[src/rtl/hawk_pkg.sv]
// Purpose : shared types and constants for the HAWK pedestrian-request front end.
// Latency : n/a (package).
// Backpressure: n/a (package).
package hawk_pkg;

  // Debounce FSM states: released, press pending, pressed, release pending.
  typedef enum logic [1:0] {
    REL    = 2'd0,
    P_WAIT = 2'd1,
    PRS    = 2'd2,
    R_WAIT = 2'd3
  } dbc_state_t;

  localparam logic [7:0] PRESS_CNT_MAX = 8'd255;

  // Saturating increment for the diagnostic press counter.
  function automatic logic [7:0] sat_inc(input logic [7:0] v);
    return (v == PRESS_CNT_MAX) ? v : v + 8'd1;
  endfunction

endpackage

[src/rtl/hawk_sync.sv]
// Purpose : plain flop-chain synchroniser for one asynchronous level input.
// Latency : SYNC_STAGES clk edges from d to q.
// Backpressure: none; the output tracks the input continuously.
//
// Ports: clk (clock), reset (async active-low), d (async input), q (synchronised output).
module hawk_sync #(
  parameter int SYNC_STAGES = 2
) (
  input  logic clk,
  input  logic reset,
  input  logic d,
  output logic q
);

  import hawk_pkg::*;

  logic [SYNC_STAGES-1:0] chain;

  // Pure shift chain: nothing may sit between stages, or metastability
  // protection is lost.
  always_ff @(posedge clk or negedge reset) begin
    if (!reset) begin
      chain <= '0;
    end else begin
      chain <= {chain[SYNC_STAGES-2:0], d};
    end
  end

  assign q = chain[SYNC_STAGES-1];

endmodule

[src/rtl/hawk_ped_request.sv]
// Purpose : push-button synchroniser + debouncer + single walk-request latch feeding HAWK YP.
// Latency : press_pulse after SYNC_STAGES+DEBOUNCE_CYC+1 edges of a held press; YP one edge later.
// Backpressure: none; a request is latched once and held until the walk phase starts.
//
// Ports: clk, reset (async active-low), btn_raw (async, bouncy), walk_active (HAWK W),
//        YP (latched request), btn_clean (debounced level), press_pulse (1-cycle strobe),
//        press_count (saturating accepted-press count).
module hawk_ped_request #(
  parameter int SYNC_STAGES  = 2,
  parameter int DEBOUNCE_CYC = 16,
  parameter int CNT_W        = 16
) (
  input  logic       clk,
  input  logic       reset,
  input  logic       btn_raw,
  input  logic       walk_active,
  output logic       YP,
  output logic       btn_clean,
  output logic       press_pulse,
  output logic [7:0] press_count
);

  import hawk_pkg::*;

  localparam logic [CNT_W-1:0] DBC_LAST = CNT_W'(DEBOUNCE_CYC - 1);

  logic             btn_s;
  dbc_state_t       state, next_state;
  logic [CNT_W-1:0] dbc, dbc_nxt;
  logic             press_pulse_nxt;
  logic             btn_clean_nxt;
  logic             walk_d;
  logic             walk_rise;

  hawk_sync #(
    .SYNC_STAGES(SYNC_STAGES)
  ) u_sync (
    .clk   (clk),
    .reset (reset),
    .d     (btn_raw),
    .q     (btn_s)
  );

  // State register; the debounce outputs are registered alongside it so they
  // change on the same edge as the state they decode.
  always_ff @(posedge clk or negedge reset) begin
    if (!reset) begin
      state       <= REL;
      dbc         <= '0;
      press_pulse <= 1'b0;
      btn_clean   <= 1'b0;
    end else begin
      state       <= next_state;
      dbc         <= dbc_nxt;
      press_pulse <= press_pulse_nxt;
      btn_clean   <= btn_clean_nxt;
    end
  end

  // Next-state: a level must be seen on DEBOUNCE_CYC+1 consecutive samples
  // (the entry sample plus DEBOUNCE_CYC counted ones) before it is accepted.
  always_comb begin
    next_state = state;
    dbc_nxt    = dbc;
    case (state)
      REL: begin
        if (btn_s) begin
          next_state = P_WAIT;
          dbc_nxt    = '0;
        end
      end
      P_WAIT: begin
        if (!btn_s)               next_state = REL;
        else if (dbc == DBC_LAST) next_state = PRS;
        else                      dbc_nxt    = dbc + CNT_W'(1);
      end
      PRS: begin
        if (!btn_s) begin
          next_state = R_WAIT;
          dbc_nxt    = '0;
        end
      end
      R_WAIT: begin
        // Bounce during release returns to PRS silently: one pulse per hold.
        if (btn_s)                next_state = PRS;
        else if (dbc == DBC_LAST) next_state = REL;
        else                      dbc_nxt    = dbc + CNT_W'(1);
      end
      default: begin
        next_state = REL;
        dbc_nxt    = '0;
      end
    endcase
  end

  // Output decode on the transition, registered in the state process.
  always_comb begin
    press_pulse_nxt = (state == P_WAIT) && (next_state == PRS);
    btn_clean_nxt   = (next_state == PRS) || (next_state == R_WAIT);
  end

  assign walk_rise = walk_active & ~walk_d;

  // Request latch: the walk phase starting always wins over a new press, and
  // presses while the walk is already on are ignored (pedestrian is served).
  always_ff @(posedge clk or negedge reset) begin
    if (!reset) begin
      walk_d      <= 1'b0;
      YP          <= 1'b0;
      press_count <= 8'd0;
    end else begin
      walk_d <= walk_active;
      if (walk_rise) begin
        YP <= 1'b0;
      end else if (press_pulse && !walk_active) begin
        YP          <= 1'b1;
        press_count <= sat_inc(press_count);
      end
    end
  end

endmodule

[config.mk]
export PLATFORM = ihp-sg13g2
export DESIGN_NAME = hawk_ped_request
export DESIGN_NICKNAME = d
export VERILOG_FILES = /design/src/rtl/hawk_pkg.sv /design/src/rtl/hawk_sync.sv /design/src/rtl/hawk_ped_request.sv
export SDC_FILE = /design/constraint.sdc
export NUM_CORES = 1
export LEC_CHECK = 0
export BUFFER_PORTS_ARGS = -buffer_cell sg13g2_buf_2
export CAP_MARGIN = 20
export CELL_PAD_IN_SITES_DETAIL_PLACEMENT = 0
export CELL_PAD_IN_SITES_GLOBAL_PLACEMENT = 1
export CORE_MARGIN = 20
export CORE_UTILIZATION = 50
export CTS_BUF_LIST = sg13g2_buf_16
export DETAILED_ROUTE_END_ITERATION = 6
export PLACE_DENSITY_LB_ADDON = 0.1
export SLEW_MARGIN = 20
export SYNTH_ARGS = -nofsm -noshare
export SYNTH_HDL_FRONTEND = slang
export SYNTH_SLANG_ARGS = --single-unit
[constraint.sdc]
create_clock -name clk -period 2.7 [get_ports clk]
set_clock_uncertainty 0.1 [all_clocks]
set_input_delay 0.54 -clock clk [delete_from_list [all_inputs] [get_ports clk]]
set_output_delay 0.54 -clock clk [all_outputs]
set_load 0.02 [all_outputs]
# --- Yosys cells after proc, flatten, opt, wreduce, memory -nomap -nowiden ---
# Cells that the tools add are included.
totals:
  reg_bits: 32
  inputBits: 4
  out_inout_bits: 11
  wordCells: 48
classes:
  n_addsub: 2
  n_eq_ne: 11
  muxes: 15
  bitwise_logic: 4
  n_reduce_logical: 8
ops:
  columns: ["op", "count"]
  rows:
  - ["$mux W16", 5]
  - ["$pmux W16 S4", 1]
  - ["$add A16 B1 Y16 const B", 1]
  - ["$eq A16 B4 Y1 const B", 1]
  - ["$mux W2", 6]
  - ["$add A8 B1 Y8 const B", 1]
  - ["$eq A2 B2 Y1 const B", 4]
  - ["$eq A8 B8 Y1 const B", 1]
  - ["$pmux W2 S4", 1]
  - ["$ne A2 B1 Y1 const B", 2]
  - ["$ne A2 B2 Y1 const B", 2]
  - ["$reduce_and A4 Y1", 1]
  - ["$not A1 Y1", 3]
  - ["$reduce_and A3 Y1", 1]
  - ["$eq A2 B1 Y1 const B", 1]
  - ["$logic_and A1 B1 Y1", 2]
  - ["$logic_not A2 Y1", 1]
  - ["$mux W1", 2]
  - ["$reduce_bool A2 Y1", 1]
  - ["$and A1 B1 Y1", 1]
  - ["$logic_not A1 Y1", 1]
  - ["$logic_or A1 B1 Y1", 1]

# --- Logic depth before layout (Yosys ltp) ---
depth:
  ltp_word: 6
  depth_mapped: 5
  depth_no_buf: 4

# --- Modules after synthesis ---
# From an unflattened synthesis, not the netlist that was laid out.
unflattened:
  hier_cells: 158
  area_unflattened_um2: 2790.5
by_module_without_submodules:
  columns: ["mod", "n_inst", "cells_per_inst", "area_per_inst_um2", "seq_area_each_um2"]
  rows:
  - ["hawk_ped_request", 1, 156, 2692.6, 1420.7]
  - ["hawk_sync", 1, 2, 98.0, 98.0]

# --- Worst setup path before layout ---
# No wires, ideal clock.
synth_path:
  kind: "input-to-reg"
  from: "input port walk_active"
  to: "register press_count[6]"
  setup_time_ns: 0.129
  arrival_ns: 1.043
  t_required_ns: 2.471
  setup_slack_ns: 1.428
  path_stages: 4
  path_buffers: 0
  path_cell_list: "nand2b_1 -> nor3_1 -> nor2b_1 -> a21oi_1"
synth_between:
  elab_chain_len: 3
  word_cells_on_any_way: 5
  cone_classes: "bitwise: 2; reduce/logical: 3"
synth_rtl:
  columns: ["element", "line_no", "source"]
  rows:
  - ["start: declaration", "hawk_ped_request.sv:16", "input logic walk_active,"]
  - ["$and A1 B1 Y1 or $logic_not A1 Y1 (tied branches)", "hawk_ped_request.sv:102, hawk_ped_request.sv:115", null]
  - ["$not A1 Y1 (no source line) or $logic_and A1 B1 Y1 (tied branches)", null, null]
  - ["$reduce_and A3 Y1 (no source line) *", null, null]
  - ["end signal: assignment", "hawk_ped_request.sv:117", "press_count <= sat_inc(press_count);"]
  - ["end: declaration", "hawk_ped_request.sv:20", "output logic [7:0] press_count"]
# Mark *: on every way between the ends. The rest lies on a longest branch, timed or not.
# A chain may end at the register's enable or synchronous reset.

==> results.cfg <==
[clocking]
cts_buffers = 9
cts_tree = built
cts_setup_buffers = 0
insertion_delay_ns = 0.16
clock-root-buffer = buf_16
post_cts_resized = 0
hold_buffers = 0
cts_max_level = 3
clock_path_buffers = 2
clock_sink_count = 31
clkTransAtPathRegs_ns = 0.02

[layout]
final_cell_mix = dfrbpq_1, o21ai_1, nand2_1, buf_2, a21oi_1
nets = 192
n_antenna_cell = 0
layout_commonest_cell = dfrbpq_1
fin_cells = 187
stdcell_area_um2 = 3344
layout-drive-gt1-share = 0.1444
area_growth_pct = 20.38

[synth]
syn_inst = 159
seq_area_frac_synth = 0.5467
syn-cell-area_um2 = 2778
yosysTopAreaCell = dfrbpq_1
netlist_top_cells_area = dfrbpq_1, o21ai_1, nand2_1
synth_top_area_frac = 0.5467
synth_nets = 163
ys_warn_count = 1
postSynthAreaPerCell_um2 = 17.47
synth_cell_types = 30
ys_ff_latch = 31

[routing]
wl_metal2_mm = 2.358
remaining_drc_errors = 0
drtIter0Drc = 103
routed-wl-metal3_mm = 1.968
post_drt_wl_per_cell_um = 23.34
drtAntennaViolNets = 0
wirelength_mm = 4.365
first_pass_iters = 4
wl_metal4_um = 38
avgViaCountPerCell = 6.556
via_count = 1226

[placement]
placement.io_buffers = 14
dpl.hpwl_mm = 3.151
placed_area_um2 = 2930
gp_congestion = 0.4737
dp.cells = 177

[setup_path]
slowest_stage = nand4_1
reg2reg_slack_ns = 1.34
end_kind = flop
worstReg2RegStart = btn_clean
ff2ff_path_depth = 5
crit_family = simple AND/OR/NAND/NOR gates
critPathKind = flop to flop
crit_required_ns = 2.64
rr_endpoint = dbc[14]
path_cells = xor2_1 > nand4_1 > buf_1 > or2_1 > mux2_1
cpPeakStageDelay_ns = 0.29
crit_buf_inv = 1
crit_fanout = 6
arrival_ns = 1.30
cp-start-kind = flop

[global_routing]
grt_max_degree = 9
antenna_found_initial = 0
first_global_vias = 1253
grt.overflow.total = 0
grt_use_total = 0.05182
grt_pass1_wl_mm = 7.272

[die]
pin_count = 15
core_um2 = 5309
fp-row-count = 19
die_width_um = 114.5
start_util = 0.5232
dieArea_um2 = 13120
dieHeight_um = 114.5
n_tap_cell = 0

[sta]
maxSlewHeadroom = 0.8636
drv_fanout = 0
slew_viol_final = 0
holdWs_ns = 0.09530
clock.fmax_ghz = 0.7362
worst_slew_pin_slew_ns = 0.3419
setup_viol = 0
fin_crit_sh = 0.5031
rsz0062_at_grt = no
hold_viol_final = 0
setup_tns_ns = 0
post-route-min-period_ns = 1.358

[worst_hold_path]
holdCritStartpoint = u_sync.chain[0]
holdPathStages = 0
hp-class = flop to flop
hold_end = u_sync.chain[1]

[job]
maxCapViolations = 0

[status]
status = complete, no violations

[power_and_ir_drop]
p_leak_nw = 144.8
max-vdd-ir-drop_uv = 1831
power_density_nw_per_um2 = 393.5
[how the worst max path moves through the flow]
stage / cells past startpoint / from / end
2_1_floorplan: 4 / walk_active / press_count[6]
3_3_place_gp: 5 / walk_active / press_count[6]
3_5_place_dp: 5 / walk_active / press_count[6]
4_1_cts: 5 / btn_clean / dbc[14]
5_1_grt: 5 / btn_clean / dbc[14]
6_report: 5 / btn_clean / dbc[14]
[per-stage QoR]
stage	worst slack (ns)	utilization	total power, mW
after detailed placement	1.257	0.5519	0.6716
after CTS	1.341	0.6299	1.323
after global placement	1.293	0.5519	0.6711
after floorplan	1.428	-	0.6562
final	1.342	0.6299	1.316
after global routing	1.235	0.6299	1.345
[worst reg2reg max path: stages, from the launching register on]
cell	delay [ns]
dfrbpq_1	0.22
xor2_1	0.19
nand4_1	0.29
buf_1	0.18
or2_1	0.13
mux2_1	0.13
[registers in the layout, summed over array words and instances (netlist names)]
name          count
YP                1
btn_clean         1
dbc              16
press_count       8
press_pulse       1
state             1
u_sync.chain      2
walk_d            1
[cells by family after synthesis]
kind of cell           Yosys count  synth area share
AND/OR/NAND/NOR                 73            0.2606
AO/OA/AOI/OAI                   32            0.1078
flip-flops                      31            0.5467
buffers and inverters           13           0.02939
XOR/XNOR                         8           0.04180
multiplexers                     2           0.01372
[final cells by class]
class / count / area (um2)
Clock buffer: 9 / 408.2
Clock inverter: 1 / 5.443
Fill cell: 269 / 1965
Inverter: 9 / 48.99
Multi-Input combinational cell: 115 / 1178
Sequential cell: 31 / 1519
Timing Repair Buffer: 22 / 185.1
[metal layers]
metal   track usage  share of wire  vias to the layer above
Metal1            -              -                      656
Metal2       0.1298           0.54                      557
Metal3      0.08319           0.45                       13
Metal4            0         0.0087                        0
Metal5            0              0                        -
[cells in the mapped netlist, drive strengths merged]
master  count
nor4        7
inv         9
nor3        7
a21oi      11
and4        3
nand2b      1
a221oi      1
buf         4
a21o        1
o21ai      19
mux2        2
xnor2       3
xor2        5
nand2      14
nor2        9
nand3       9
or4         2
and2        3
or2         1
nand3b      1
nor2b       1
nand4       9
and3        4
dfrbpq     31
or3         2
[power by group]
part           switching, mW  internal (mW)  total, mW
Combinational         0.0179        0.00921     0.0271
Sequential           0.00763          0.633      0.640
Clock                  0.165          0.484      0.648
No activity file was read; power rests on OpenSTA's default activity.
